File: config.mk
export PLATFORM = ihp-sg13g2
export DESIGN_NAME = spike_class_decoder_flat
export DESIGN_NICKNAME = d
export VERILOG_FILES = /design/src/rtl/spike_class_decoder_pkg.sv /design/src/rtl/spike_class_decoder_if.sv /design/src/rtl/spike_class_decoder_sat_counter.sv /design/src/rtl/spike_class_decoder.sv /design/src/flat_wrapper.sv
export SDC_FILE = /design/constraint.sdc
export NUM_CORES = 1
export LEC_CHECK = 0
export BUFFER_PORTS_ARGS = -buffer_cell sg13g2_buf_2
export CORE_ASPECT_RATIO = 1.4
export CORE_MARGIN = 22
export CORE_UTILIZATION = 55
export CTS_CLUSTER_SIZE = 6
export DETAILED_ROUTE_END_ITERATION = 16
export PLACE_DENSITY_LB_ADDON = 0.1
export SYNTH_ARGS = -nofsm -noshare
export SYNTH_HDL_FRONTEND = slang
export SYNTH_SLANG_ARGS = --single-unit
export TNS_END_PERCENT = 1
File: constraint.sdc
create_clock -name clk -period 2.8 [get_ports clk]
set_input_delay 0.42 -clock clk [delete_from_list [all_inputs] [get_ports clk]]
set_output_delay 0.42 -clock clk [all_outputs]
set_load 0.02 [all_outputs]
File: src/rtl/spike_class_decoder_pkg.sv
// Shared types and helpers for the spiking-network output decoder blocks.
package snn_pkg;

    typedef enum logic [1:0] {
        StIdle,
        StCount,
        StScan,
        StDone
    } state_e;

    // Class index width: max(1, clog2(n)).
    function automatic int unsigned class_w(input int unsigned n);
        return (n <= 2) ? 1 : $clog2(n);
    endfunction

endpackage

File: src/rtl/spike_class_decoder_if.sv
// Control/result bundle between a window controller and the spike class decoder.
interface spike_class_decoder_if #(
    parameter int unsigned N_OUT   = 6,
    parameter int unsigned WIN_W   = 16,
    parameter int unsigned CLASS_W = snn_pkg::class_w(N_OUT)
);
    logic               start;
    logic [WIN_W-1:0]   win_len;
    logic               mode;
    logic               step;
    logic [N_OUT-1:0]   out_spk;
    logic               busy;
    logic               end_process;
    logic [CLASS_W-1:0] output_class;
    logic               no_spike;

    modport master (
        output start, win_len, mode, step, out_spk,
        input  busy, end_process, output_class, no_spike
    );

    modport slave (
        input  start, win_len, mode, step, out_spk,
        output busy, end_process, output_class, no_spike
    );
endinterface

File: src/rtl/spike_class_decoder_sat_counter.sv
// Per-channel spike counter: synchronous clear, increment enable, sticks at all-ones.
module sat_counter #(
    parameter int unsigned CNT_W = 8
) (
    input  logic             clk,
    input  logic             rst_n,
    input  logic             i_clr,
    input  logic             i_inc,
    output logic [CNT_W-1:0] o_cnt
);

    logic [CNT_W-1:0] r_cnt;

    always_ff @(posedge clk or negedge rst_n) begin
        if (!rst_n) begin
            r_cnt <= '0;
        end else if (i_clr) begin
            r_cnt <= '0;
        end else if (i_inc && (r_cnt != {CNT_W{1'b1}})) begin
            r_cnt <= r_cnt + 1'b1;
        end
    end

    assign o_cnt = r_cnt;

endmodule

File: src/rtl/spike_class_decoder.sv
// Decides the winning output neuron over a timestep window, either by max spike
// count (serial scan) or by time-to-first-spike.
module spike_class_decoder
    import snn_pkg::*;
#(
    parameter int unsigned N_OUT = 6,
    parameter int unsigned CNT_W = 8,
    parameter int unsigned WIN_W = 16
) (
    input logic                   clk,
    input logic                   resetn,
    spike_class_decoder_if.slave  bus
);

    localparam int unsigned CLASS_W = class_w(N_OUT);
    localparam logic [CLASS_W-1:0] LastIdx = CLASS_W'(N_OUT - 1);

    state_e             r_state;
    logic [WIN_W-1:0]   r_win_len;
    logic [WIN_W-1:0]   r_step_cnt;
    logic               r_mode;
    logic               r_busy;
    logic               r_end_process;
    logic               r_no_spike;
    logic [CLASS_W-1:0] r_output_class;
    logic [CLASS_W-1:0] r_scan_idx;
    logic [CLASS_W-1:0] r_best;
    logic [CNT_W-1:0]   r_max;

    logic [CNT_W-1:0]   w_cnt [N_OUT];
    logic [N_OUT-1:0]   w_inc;
    logic               w_accept;
    logic [WIN_W-1:0]   w_step_nxt;
    logic [CLASS_W-1:0] w_first_idx;
    logic [CNT_W-1:0]   w_cur;
    logic               w_gt;
    logic [CLASS_W-1:0] w_best_fin;
    logic [CNT_W-1:0]   w_max_fin;

    assign w_accept   = ((r_state == StIdle) || (r_state == StDone)) && bus.start;
    assign w_inc      = ((r_state == StCount) && bus.step) ? bus.out_spk : '0;
    assign w_step_nxt = r_step_cnt + 1'b1;

    for (genvar g = 0; g < N_OUT; g++) begin : g_ch
        sat_counter #(
            .CNT_W (CNT_W)
        ) u_cnt (
            .clk   (clk),
            .rst_n (resetn),
            .i_clr (w_accept),
            .i_inc (w_inc[g]),
            .o_cnt (w_cnt[g])
        );
    end

    // Descending walk so the lowest set index is the one left standing.
    always_comb begin
        w_first_idx = '0;
        for (int i = N_OUT - 1; i >= 0; i--) begin
            if (bus.out_spk[i]) begin
                w_first_idx = CLASS_W'(i);
            end
        end
    end

    // Strictly-greater replacement keeps ties on the lower index.
    always_comb begin
        w_cur      = w_cnt[r_scan_idx];
        w_gt       = (w_cur > r_max);
        w_best_fin = w_gt ? r_scan_idx : r_best;
        w_max_fin  = w_gt ? w_cur : r_max;
    end

    always_ff @(posedge clk or negedge resetn) begin
        if (!resetn) begin
            r_state        <= StIdle;
            r_win_len      <= '0;
            r_step_cnt     <= '0;
            r_mode         <= 1'b0;
            r_busy         <= 1'b0;
            r_end_process  <= 1'b0;
            r_no_spike     <= 1'b0;
            r_output_class <= '0;
            r_scan_idx     <= '0;
            r_best         <= '0;
            r_max          <= '0;
        end else begin
            r_end_process <= 1'b0;
            unique case (r_state)
                StIdle, StDone: begin
                    if (bus.start) begin
                        r_win_len  <= bus.win_len;
                        r_mode     <= bus.mode;
                        r_step_cnt <= '0;
                        r_scan_idx <= '0;
                        r_best     <= '0;
                        r_max      <= '0;
                        if (bus.win_len == '0) begin
                            r_state        <= StDone;
                            r_end_process  <= 1'b1;
                            r_no_spike     <= 1'b1;
                            r_output_class <= '0;
                        end else begin
                            r_state <= StCount;
                            r_busy  <= 1'b1;
                        end
                    end
                end
                StCount: begin
                    if (bus.step) begin
                        r_step_cnt <= w_step_nxt;
                        if (r_mode && (bus.out_spk != '0)) begin
                            r_state        <= StDone;
                            r_busy         <= 1'b0;
                            r_end_process  <= 1'b1;
                            r_no_spike     <= 1'b0;
                            r_output_class <= w_first_idx;
                        end else if (w_step_nxt == r_win_len) begin
                            if (r_mode) begin
                                r_state        <= StDone;
                                r_busy         <= 1'b0;
                                r_end_process  <= 1'b1;
                                r_no_spike     <= 1'b1;
                                r_output_class <= '0;
                            end else begin
                                r_state <= StScan;
                            end
                        end
                    end
                end
                StScan: begin
                    r_best <= w_best_fin;
                    r_max  <= w_max_fin;
                    if (r_scan_idx == LastIdx) begin
                        r_state        <= StDone;
                        r_busy         <= 1'b0;
                        r_end_process  <= 1'b1;
                        r_no_spike     <= (w_max_fin == '0);
                        r_output_class <= w_best_fin;
                    end else begin
                        r_scan_idx <= r_scan_idx + 1'b1;
                    end
                end
                default: begin
                    r_state <= StIdle;
                    r_busy  <= 1'b0;
                end
            endcase
        end
    end

    assign bus.busy         = r_busy;
    assign bus.end_process  = r_end_process;
    assign bus.output_class = r_output_class;
    assign bus.no_spike     = r_no_spike;

endmodule
File: src/flat_wrapper.sv
// flat-port wrapper written by rule: the top's interface ports become plain ports
module spike_class_decoder_flat import snn_pkg::*;
#(
    parameter int unsigned N_OUT = 6,
    parameter int unsigned CNT_W = 8,
    parameter int unsigned WIN_W = 16
)
  (clk, resetn, bus_start, bus_win_len, bus_mode, bus_step, bus_out_spk, bus_busy, bus_end_process, bus_output_class, bus_no_spike);
  spike_class_decoder_if #(.N_OUT(N_OUT), .WIN_W(WIN_W)) bus_i ();
  input logic clk;
  input logic resetn;
  input wire logic [$bits(bus_i.start)-1:0] bus_start;
  input wire logic [$bits(bus_i.win_len)-1:0] bus_win_len;
  input wire logic [$bits(bus_i.mode)-1:0] bus_mode;
  input wire logic [$bits(bus_i.step)-1:0] bus_step;
  input wire logic [$bits(bus_i.out_spk)-1:0] bus_out_spk;
  output wire logic [$bits(bus_i.busy)-1:0] bus_busy;
  output wire logic [$bits(bus_i.end_process)-1:0] bus_end_process;
  output wire logic [$bits(bus_i.output_class)-1:0] bus_output_class;
  output wire logic [$bits(bus_i.no_spike)-1:0] bus_no_spike;
  assign bus_i.start = bus_start;
  assign bus_i.win_len = bus_win_len;
  assign bus_i.mode = bus_mode;
  assign bus_i.step = bus_step;
  assign bus_i.out_spk = bus_out_spk;
  assign bus_busy = bus_i.busy;
  assign bus_end_process = bus_i.end_process;
  assign bus_output_class = bus_i.output_class;
  assign bus_no_spike = bus_i.no_spike;
  spike_class_decoder #(.N_OUT(N_OUT), .CNT_W(CNT_W), .WIN_W(WIN_W)) u_core (.clk(clk), .resetn(resetn), .bus(bus_i));
endmodule
# Word-level counts from Yosys, hierarchy flattened
# Cells that the tools add are included.
# W data, S select, Z words.
dict set report word_totals {
  elab_cells 150
  reg_bits 103
}
dict set report classes {
  muxes 73
  bitwise_logic 1
  eq_ne 19
  add_sub_neg 8
  n_reduce_logical 30
  order_cmp 2
}
# op n
set ops {}
lappend ops {{$mux W8} 16}
lappend ops {{$add A8 B1 Y8 const B} 6}
lappend ops {{$mux W3} 16}
lappend ops {{$ne A8 B8 Y1 const B} 6}
lappend ops {{$mux W16} 2}
lappend ops {{$pmux W16 S2} 1}
lappend ops {{$bmux W8 S3} 1}
lappend ops {{$mux W1} 22}
lappend ops {{$add A16 B1 Y16 const B} 1}
lappend ops {{$eq A16 B16 Y1} 1}
lappend ops {{$logic_not A16 Y1} 1}
lappend ops {{$pmux W8 S2} 1}
lappend ops {{$reduce_bool A2 Y1} 8}
lappend ops {{$mux W2} 6}
lappend ops {{$pmux W3 S2} 2}
lappend ops {{$reduce_and A6 Y1} 2}
lappend ops {{$logic_and A1 B1 Y1} 9}
lappend ops {{$pmux W1 S3} 3}
lappend ops {{$pmux W3 S3} 1}
lappend ops {{$gt A8 B8 Y1} 1}
lappend ops {{$logic_not A8 Y1} 1}
lappend ops {{$ne A2 B2 Y1 const B} 4}
lappend ops {{$mux W6} 1}
lappend ops {{$pmux W2 S3} 1}
lappend ops {{16 further kinds} 20}

# Depth between registers and ports, before layout
# Gate-level depths: netlist of the first run.
dict set report logic_depth {
  ltp_word 9
  ltp_mapped 13
}

# By module
# Synthesis of the first run repeated with hierarchy kept, for this count alone.
dict set report hier_totals {
  cells_unflattened 745
  area_unflattened_um2 11626.3
}
# module cells_per_inst instances area_each_um2
set by_module_without_submodules {}
lappend by_module_without_submodules {spike_class_decoder 487 1 7304.4}
lappend by_module_without_submodules {sat_counter 43 6 720.3}

# Worst setup path before layout of the first run
# No wires, ideal clock.
dict set report synth_path {
  kind {reg2reg}
  from {reg u_core.r_step_cnt[2]}
  to {reg u_core.r_output_class[0], in the netlist u_core.bus.output_class[0]}
  path_slack_ns 1.128
  required_ns 2.669
  arrival_ns 1.542
  path_buffers 3
  path_stages_with_launch 12
  cell_sequence {dfrbpq_1 -> buf_4 -> nand4_1 -> buf_2 -> nor4_2 -> mux2_1 -> a22oi_1 -> and2_1 -> a22oi_1 -> buf_4 -> nor4_1 -> a22oi_1}
}
dict set report synth_via {
  elab_chain_len 4
}
# element line_no
set synth_rtl {}
lappend synth_rtl {{start: declaration} spike_class_decoder.sv:20} ;# logic [WIN_W-1:0] r_step_cnt;
lappend synth_rtl {{start signal: assignment} spike_class_decoder.sv:111} ;# r_step_cnt <= w_step_nxt;
lappend synth_rtl {{$add A16 B1 Y16} spike_class_decoder.sv:42} ;# assign w_step_nxt = r_step_cnt + 1'b1;
lappend synth_rtl {{$eq A16 B16 Y1} spike_class_decoder.sv:118} ;# end else if (w_step_nxt == r_win_len) begin
lappend synth_rtl {{$ne A3 B3 Y1 (no source line)} --}
lappend synth_rtl {{$reduce_and A6 Y1 (no source line)} --}
lappend synth_rtl {{end signal: assignment} spike_class_decoder.sv:117} ;# r_output_class <= w_first_idx;
lappend synth_rtl {{end signal: assignment} spike_class_decoder.sv:139} ;# r_output_class <= w_best_fin;
lappend synth_rtl {{end: declaration} spike_class_decoder.sv:25} ;# logic [CLASS_W-1:0] r_output_class;
# Every way passes these cells.
# A chain may end at the register's enable or synchronous reset.

# Worst setup path in the final report of the first run
dict set report layout_path {
  from {reg u_core.r_scan_idx[0]}
  to {reg u_core.r_max[2]}
}
dict set report layout_via {
  elab_chain_len 7
}
# element line_no
set layout_rtl {}
lappend layout_rtl {{start: declaration} spike_class_decoder.sv:26} ;# logic [CLASS_W-1:0] r_scan_idx;
lappend layout_rtl {{start signal: assignment} spike_class_decoder.sv:141} ;# r_scan_idx <= r_scan_idx + 1'b1;
lappend layout_rtl {{$not A3 Y4 (implied by the code) *} spike_class_decoder.sv:68} ;# w_cur = w_cnt[r_scan_idx];
lappend layout_rtl {{$bmux W8 S3 *} spike_class_decoder.sv:68}
lappend layout_rtl {{$mux W8 (implied by the code) * (2 in series)} spike_class_decoder.sv:68}
lappend layout_rtl {{$gt A8 B8 Y1} spike_class_decoder.sv:69} ;# w_gt = (w_cur > r_max);
lappend layout_rtl {{$mux W8 *} spike_class_decoder.sv:71} ;# w_max_fin = w_gt ? w_cur : r_max;
lappend layout_rtl {{$pmux W8 S2 *} spike_class_decoder.sv:89} ;# unique case (r_state)
lappend layout_rtl {{end signal: assignment} spike_class_decoder.sv:133} ;# r_max <= w_max_fin;
lappend layout_rtl {{end: declaration} spike_class_decoder.sv:28} ;# logic [CNT_W-1:0] r_max;
# Every way passes the cells marked *; elsewhere a longest branch is shown, timed or not. The select of a mux whose other input is x is not followed.

==> qor.yml, run 1 <==
skew_ns: 0.00895
avgSynthCellArea_um2: 15.9
drtPass1Iterations: 6
p_leak_nw: 589
die_w_um: 167
grt_first_pass_wirelength_mm: 36.5
power_density_nw_per_um2: 396
io_buffers: 32
ys_seq_area_share_pct: 43.3
vias: 5649
clk_latency_ns: 0.30
final_cells: 796
internal-power_w: 0.00371
numPlacedInstances: 770
path_common_cell: "buf_1"
violations: "fanout limit"
clock_power_share_pct: 26.4
dieArea_um2: 36100
path_clk_slew_ns: 0.03
cts_tree: "built"
cts-root-buf: "buf_8"
drt-vias-per-instance: 7.10
switching_share_pct: 25.4
wire_per_inst_um: 29.0
cp_max_fo: 8
synth_area_um2: 11700
drv_fanout: 1
cp.arrival_ns: 2.47
slowest_stage: "nand4_1"
multi_input_area_um2: 5850
fin_tns_setup_ns: 0
hpwlAfterDp_mm: 18.0
core_area_um2: 20900
power.switching_w: 0.00126
fp-row-count: 45
worst-setup-path-type: "reg2reg"
route.detailed.drc: 0
synth_area_leaders: "dfrbpq_1 (43%), mux2_1 (7.8%), nand3_1 (5.1%), nor2_1 (4.8%), xor2_1 (4.4%)"
cts_resized: 0
start_kind: "flop"
fill_cells: 1122
synth_warnings: 1
ios: 33
start_util_pct: 55.8
layout_common_cells: "dfrbpq_1 (103), nor2_1 (77), nand2_1 (67)"
setup_violations: 0
final_hold_viol_count: 0
path_cells: "buf_1 -> buf_1 -> mux2_1 -> a22oi_1 -> nand3_1 -> a22oi_1 -> nand4_1 -> nand2_1 -> buf_1 -> o21ai_1 -> nand3_1"
grt_pass1_vias: 5405
hold_path.class: "in2reg"
synth.distinct_cells: 36
antenna_left: 0
routed_wl_mm: 23.1
grt-ovfl-total: 0
worstPathRequired_ns: 2.98
cap_violations: 0
yosysTopAreaCell: "dfrbpq_1"
cts_max_level: 4
seq_power_share_pct: 50.3
synth.area.mux_share_pct: 7.78
diodes: 0
grt_max_degree: 17
combPwrFrac_pct: 23.3
syn2layout_area_growth_pct: 7.59
end_kind: "flop"
slew_headroom_pct: 82.4
tightest_slew_ns: 0.442
period_needed_ns: 2.30
cts_setup_buffers: 0
clock_path_buffers: 2
nWellTaps: 0
initialDrtViolationCount: 339
synthXorXnorAreaFrac_pct: 6.85
cts_made_buffers: 17
drv_slew: 0
rsz0062_at_grt: "no"
nets: 816
yosysTopAreaCellShare_pct: 43.3
cts_sinks: 103
die-height_um: 216
yosys.area_share.simple_pct: 24.9
status: "complete, but fails checks"
cp_slowest_stage_delay_ns: 0.30
grtUsageTotal_pct: 8.69
cts_hold_buf: 0
drive_above_1_share_pct: 8.04
grt_antenna_before_repair: 0
synthCells: 735
synth_nets: 762
globalplace.congestion: 0.504
clock.fmax_mhz: 435
ys_seq_elements: 103
synth_comb_area_leader: "simple AND/OR/NAND/NOR gates"
synth_compound_area_share_pct: 10.6
fin_crit_sh_pct: 82.0
mostFrequentLayoutCell: "dfrbpq_1"
seqCellArea_um2: 5050
ir_drop_uv: 9550
==> cells in the mapped netlist, drive strengths merged <==
cell    count
a221oi      9
nor2       79
inv        30
dfrbpq    103
and4       10
nand2      67
or2         2
nand2b      7
and2       12
nor2b      14
nand4      12
nor4       11
buf        51
a22oi      18
or4         1
nand3      65
or3         4
mux2       50
a21o       13
xnor2      20
and3       12
nor3       20
xor2       35
a21oi      35
nand3b      8
o21ai      47
==> layer usage <==
metal   vias to the layer above  track usage (%)  wire length (um)
Metal1                     2753                -                 -
Metal2                     2699             25.3             13300
Metal3                      197             11.0              8440
Metal4                        0            0.198              1350
Metal5                        -                0                 0
==> power groups by stage <==
stage	clock, W	combinational, W	sequential [W]
3_3_place_gp	0	0.00112	0.00251
2_1_floorplan	0	0.000966	0.00246
6_report	0.00131	0.00116	0.00250
3_5_place_dp	0	0.00115	0.00252
4_1_cts	0.00133	0.00116	0.00250
5_1_grt	0.00138	0.00128	0.00253
==> area by class of cell <==
| cell class | count | area share [%] |
|---|---|---|
| multi-input cells | 551 | 46.6 |
| flip-flops and latches | 103 | 40.2 |
| clock buffers | 17 | 5.97 |
| repair buffers | 86 | 5.48 |
| inverters | 30 | 1.32 |
| clock inverters | 9 | 0.391 |
==> registers in the layout (all words and copies together), names as in the netlist <==
register                 flops
u_core.r_step_cnt           16
u_core.r_best                3
u_core.bus.output_class      3
u_core.g_ch.u_cnt.o_cnt     48
u_core.bus.busy              1
u_core.r_max                 8
u_core.bus.end_process       1
u_core.r_scan_idx            3
u_core.r_win_len            16
u_core.r_state               2
u_core.r_mode                1
u_core.bus.no_spike          1
==> worst max-delay path, delay by kind of cell (launching register included) <==
| family | cells | cell delay, ns |
|---|---|---|
| AOI/OAI and AO/OA | 3 | 0.45 |
| buffers and inverters | 3 | 0.58 |
| DFF | 1 | 0.28 |
| muxes | 1 | 0.18 |
| and+or+nand+nor | 4 | 0.68 |
==> metrics by stage <==
stage	hold WS (ns)	setup slack [ns]	cell area, um2	util, %	power, W
after floorplan	0.270	1.13	11700	-	0.00343
after global placement	0.290	0.509	11700	56.2	0.00364
after detailed placement	0.291	0.447	11700	56.2	0.00367
after CTS	0.271	0.504	12500	60.0	0.00499
after global routing	0.270	0.230	12500	60.0	0.00519
final	0.285	0.503	12500	60.0	0.00497
==> cells by family (layout without fill, tap and decap cells) <==
group	after synthesis	count (layout)
AOI/OAI and AO/OA	122	122
and+or+nand+nor	324	324
DFF	103	103
muxes	50	50
xor gates and xnor gates	55	55
buffers and inverters	81	142
==> worst paths after layout <==
kind                                               start                            end  slack, ns  cells after the start
max reg2reg                         u_core.r_scan_idx[0]                u_core.r_max[2]       0.50                     11
min reg2reg                u_core.g_ch[1].u_cnt.o_cnt[0]  u_core.g_ch[1].u_cnt.o_cnt[0]       0.30                      2
max                                 u_core.r_scan_idx[0]                u_core.r_max[2]       0.50                     11
min in group asynchronous                         resetn  u_core.g_ch[1].u_cnt.o_cnt[0]       0.39                      1
max in group asynchronous                         resetn            u_core.r_win_len[6]       1.69                      4
min                                             bus_mode                  u_core.r_mode       0.29                      3
(Power assumes the default switching activity.)
==> run 2: changes to the inputs <==
- ABC_AREA: default -> 1
- clock period: 2.8 -> 2 ns (I/O delays scaled with it)
==> qor.yml, run 2 <==
fin_crit_sh_pct: 102
power.switching_w: 0.00252
nets: 901
period_needed_ns: 2.04
clock.fmax_mhz: 491
end_kind: "flop"
worst-setup-path-type: "reg2reg"
cts_max_level: 4
yosysTopAreaCell: "dfrbpq_1"
path_common_cell: "nand3_1"
io_buffers: 32
synth_warnings: 1
nWellTaps: 0
ys_seq_elements: 103
yosysTopAreaCellShare_pct: 48.0
start_util_pct: 55.5
layout_common_cells: "nand2_1 (155), inv_1 (102), dfrbpq_1 (100)"
ios: 33
clk_latency_ns: 0.30
synth.distinct_cells: 29
drv_slew: 0
avgSynthCellArea_um2: 13.9
synthCells: 759
switching_share_pct: 30.2
slew_headroom_pct: 86.0
setup_ws_ns: -0.0367
grt_pass1_vias: 5113
final_cells: 881
synth_common_cells: "nand2_1 (169), dfrbpq_1 (103), inv_1 (95)"
dieArea_um2: 33400
drt-vias-per-instance: 6.05
final_hold_viol_count: 0
power_density_nw_per_um2: 685
synth_area_um2: 10500
skew_ns: 0.00743
drtPass1Iterations: 4
die_w_um: 161
drv_fanout: 1
grt_max_degree: 17
core_area_um2: 19000
path_delay_family: "simple AND/OR/NAND/NOR gates"
synth_area_leaders: "dfrbpq_1 (48%), nand2_1 (12%), nor2_1 (5.9%), o21ai_1 (5.3%), inv_1 (4.9%)"
route.detailed.drc: 0
cts-root-buf: "buf_8"
rsz0062_at_grt: "yes"
syn2layout_area_growth_pct: 15.8
path_cells: "nand3_1 -> nor3_2 -> nand4_1 -> nor3_2 -> buf_2 -> nand2_2 -> xor2_1 -> xor2_1 -> nand3_1 -> nor2b_1 -> nand3_1 -> nand2_2 -> nand4_1 -> buf_2 -> nand2_1 -> nand2_1"
p_leak_nw: 482
ir_drop_uv: 17400
cap_violations: 0
grt_antenna_before_repair: 0
fin_tns_setup_ns: -0.161
violations: "fanout limit, setup timing"
path_clk_slew_ns: 0.03
combPwrFrac_pct: 34.9
tightest_slew_ns: 0.352
cts_sinks: 103
seq_power_share_pct: 43.4
worstPathRequired_ns: 2.18
antenna_left: 0
initialDrtViolationCount: 387
status: "complete, but fails checks"
setup_violations: 5
die-height_um: 208
cp.arrival_ns: 2.22
grtUsageTotal_pct: 8.50
vias: 5329
clock_path_buffers: 2
cts_hold_buf: 0
internal-power_w: 0.00582
diodes: 0
fp-row-count: 43
globalplace.congestion: 0.495
cp_max_fo: 4
fin_util_pct: 64.2
slowest_stage: "dfrbpq_2"
routed_wl_mm: 20.2
synth.most_common_cell: "nand2_1"
drive_above_1_share_pct: 11.4
wire_per_inst_um: 22.9
synth_flop_cell: "dfrbpq_1"
numPlacedInstances: 848
largest_reg_flops: 48
clock_power_share_pct: 21.7
ys_seq_area_share_pct: 48.0
hpwlAfterDp_mm: 16.0
cts_tree: "built"
cts_made_buffers: 17
grt-ovfl-total: 0
cp_slowest_stage_delay_ns: 0.20
mostFrequentLayoutCell: "nand2_1"
grt_first_pass_wirelength_mm: 32.4
start_kind: "flop"
worstPathBufferInverterCount: 2
hold_path.class: "in2reg"
synth_nets: 786
[run 2: cell types whose count changed after synthesis, sizes merged, moves of 9 or more]
| cell | delta |
|---|---|
| mux2 | -40 |
| and4 | -10 |
| nor3 | +36 |
| buf | -29 |
| nand2 | +104 |
| inv | +65 |
| a21o | -12 |
| and3 | -10 |
| xnor2 | -9 |
| a22oi | -10 |
| xor2 | -29 |
| o21ai | +14 |
| nand3 | -20 |
[run 2: final cells by class]
class                      instances  area [um2]
clock buffer                      17         749
clock inverter                     9        49.0
inverter                          95         521
multi-input combinational        539        4800
fill                            1020        6780
timing repair buffer             118        1010
sequential                       103        5050
[run 2: tightest hold or removal path, stage by stage]
cell and delay (ns):
buf_2 0.06, nand2_1 0.04, o21ai_1 0.04
[run 2: path summary, 6_finish.rpt]
kind,start,to,slack (ns),cells after the start
worst max register to register,u_core.r_step_cnt[1],u_core.bus.output_class[1],-0.04,16
min in group asynchronous,resetn,u_core.r_max[0],0.22,1
worst min register to register,u_core.bus.busy,u_core.bus.busy,0.29,2
worst max-delay path,u_core.r_step_cnt[1],u_core.bus.output_class[1],-0.04,16
worst min-delay path,bus_win_len[12],u_core.r_win_len[12],0.18,3
max in group asynchronous,resetn,u_core.g_ch[0].u_cnt.o_cnt[5],1.17,4
[run 2: cell families after synthesis]
| family | count (synthesis) | synth area share, % |
|---|---|---|
| muxes | 10 | 1.73 |
| xor gates and xnor gates | 17 | 2.35 |
| and+or+nand+nor | 407 | 31.5 |
| AOI/OAI and AO/OA | 105 | 9.28 |
| DFF | 103 | 48.0 |
| buffers and inverters | 117 | 7.15 |
[run 2: per-layer routing]
| layer | track usage [%] | part of all wire [%] | wire length, um | up-vias |
|---|---|---|---|---|
| Metal5 | 0 | 0.30 | 60 | - |
| Metal4 | 0.265 | 4.1 | 832 | 6 |
| Metal3 | 10.8 | 36 | 7240 | 141 |
| Metal2 | 24.8 | 60 | 12000 | 2392 |
| Metal1 | - | - | - | 2790 |
[run 2: metrics by stage]
step	power (W)	area, um2	hold WS, ns	worst slack (ns)
floorplan	0.00547	10500	0.271	0.106
global placement	0.00629	11200	0.276	-0.0746
detailed placement	0.00634	11200	0.285	-0.0933
CTS	0.00823	12000	0.157	0.000873
global route	0.00883	12200	0.164	-0.198
finish	0.00834	12200	0.179	-0.0367
[run 2: timing repair]
item	4_1_cts	5_1_grt
resized for setup	6	32
setup endpoints to repair	7	19
pin swaps	8	14
setup buffers	4	3
[run 2: power by group through the flow]
stage                     combinational [W]  clock, W  sequential (W)
after global placement              0.00266         0         0.00362
after CTS                           0.00277   0.00185         0.00361
after global routing                0.00326   0.00191         0.00366
after floorplan                     0.00188         0         0.00359
after detailed placement            0.00271         0         0.00363
final                               0.00292   0.00181         0.00362
==> run 3: changes to the inputs <==
- clock period: 2 -> 1.6 ns (I/O delays scaled with it)
==> qor.yml, run 3 (synthesized netlist as in run 2, its figures left out) <==
status: "complete, but fails checks"
violations: "fanout limit, setup timing"
path_common_cell: "nand3_1"
finalInstanceArea_um2: 13000
die-height_um: 208
grtUsageTotal_pct: 9.31
diodes: 0
grt_use_metal3_pct: 11.2
switching_share_pct: 30.6
drv_slew: 0
metal4_usage_pct: 0.739
combPwrFrac_pct: 36.7
syn2layout_area_growth_pct: 23.6
route.detailed.drc: 0
p_leak_nw: 443
mostFrequentLayoutCell: "buf_1"
ir_drop_uv: 18700
drv_fanout: 1
slew_headroom_pct: 87.3
path_clk_slew_ns: 0.03
top_usage_layer: "Metal2"
largest_reg_flops: 48
io_buffers: 32
globalplace.congestion: 0.494
fin_tns_setup_ns: -4.94
grt_max_degree: 17
nWellTaps: 0
final_hold_viol_count: 0
end_kind: "flop"
clock_path_buffers: 2
cts-root-buf: "buf_8"
metal2_usage_pct: 27.6
cap_violations: 0
grt_antenna_before_repair: 0
cp.arrival_ns: 2.27
routed_wl_mm: 22.3
hpwlAfterDp_mm: 18.0
cts_sinks: 103
drive_above_1_share_pct: 11.5
pre_cts_slack_ns: -0.452
dieArea_um2: 33400
clock_power_share_pct: 21.3
cp_max_fo: 5
start_util_pct: 55.5
internal-power_w: 0.00743
power.switching_w: 0.00327
clk_latency_ns: 0.30
rsz0062_at_grt: "yes"
place_area_um2: 12000
core_area_um2: 19000
initialDrtViolationCount: 401
path_cells: "nand3_1 -> nor3_2 -> nand4_1 -> buf_2 -> nor3_2 -> buf_2 -> buf_1 -> xnor2_1 -> xnor2_1 -> nor2_1 -> nand3_1 -> nor2b_1 -> nand3_1 -> nand2_2 -> nand3_1 -> nor2b_2 -> nand2_1 -> nand2_1"
cp_slowest_stage_delay_ns: 0.18
period_needed_ns: 2.09
setup_ws_ns: -0.485
vias: 5860
fp-row-count: 43
worstPathBufferInverterCount: 3
clock.fmax_mhz: 480
worstPathRequired_ns: 1.78
cts_max_level: 4
wire_per_inst_um: 22.5
grt_pass1_vias: 5531
die_w_um: 161
drtPass1Iterations: 5
seq_power_share_pct: 42.0
slowest_stage: "dfrbpq_1"
worst-setup-path-type: "reg2reg"
layout_common_cells: "buf_1 (175), nand2_1 (151), inv_1 (100), dfrbpq_1 (100), nor2_1 (80)"
cts_tree: "built"
path_delay_family: "simple AND/OR/NAND/NOR gates"
power_density_nw_per_um2: 823
grt-ovfl-total: 0
drt-vias-per-instance: 5.91
cts_made_buffers: 17
hold_path.class: "in2reg"
skew_ns: 0.00602
ios: 33
setup_violations: 19
tightest_slew_ns: 0.319
grt_first_pass_wirelength_mm: 35.4
antenna_left: 0
nets: 1012
start_kind: "flop"
holdWs_ns: 0.121
fill_cells: 952
fin_crit_sh_pct: 130
==> run 3: area by class of cell <==
type | instances | area (um2) | area share, %
Inverter | 95 | 524 | 4.04
Clock inverter | 9 | 49.0 | 0.377
Multi-Input combinational cell | 539 | 4820 | 37.1
Timing Repair Buffer | 229 | 1790 | 13.8
Sequential cell | 103 | 5050 | 38.9
Clock buffer | 17 | 749 | 5.77
==> run 3: final timing paths <==
| path | start | end | slack (ns) | cells past startpoint |
|---|---|---|---|---|
| max reg2reg | u_core.r_step_cnt[2] | u_core.bus.output_class[2] | -0.49 | 18 |
| max | u_core.r_step_cnt[2] | u_core.bus.output_class[2] | -0.49 | 18 |
| min reg2reg | u_core.bus.no_spike | u_core.bus.no_spike | 0.29 | 2 |
| min in group asynchronous | resetn | u_core.r_max[2] | 0.15 | 1 |
| max in group asynchronous | resetn | u_core.g_ch[0].u_cnt.o_cnt[6] | 0.89 | 3 |
| min | bus_win_len[4] | u_core.r_win_len[4] | 0.12 | 3 |
==> run 3: metal layers <==
metal | share of wire (%) | up-vias | routed length [um]
Metal1 | - | 3019 | -
Metal2 | 58 | 2591 | 12900
Metal3 | 34 | 243 | 7660
Metal4 | 7.6 | 7 | 1690
Metal5 | 0.11 | - | 24
==> run 3: stage by stage <==
step / utilization (%) / power (W) / instances
6_report: 68.5 / 0.0107 / 992
5_1_grt: 68.5 / 0.0113 / 992
4_1_cts: 68.2 / 0.0107 / 989
3_5_place_dp: 63.3 / 0.00814 / 959
3_3_place_gp: 63.3 / 0.00805 / 959
2_1_floorplan: - / 0.00684 / 759
==> run 3: what timing repair did <==
action,in CTS,in global routing
hold buffers,0,0
cloned,0,0
resized for setup,30,14
setup buffers,4,3
pin swaps,22,7
setup endpoints to repair,23,31
==> run 3: power by group through the flow <==
stage	Sequential, W	Clock (W)	Combinational [W]
global route	0.00454	0.00240	0.00435
floorplan	0.00449	0	0.00235
CTS	0.00450	0.00231	0.00385
finish	0.00449	0.00228	0.00393
global placement	0.00451	0	0.00354
detailed placement	0.00451	0	0.00363
==> run 3: worst min-delay path, delay by kind of cell <==
family          cells  cell delay (ns)
buf+inv             1             0.06
simple gates        1             0.04
compound gates      1             0.04
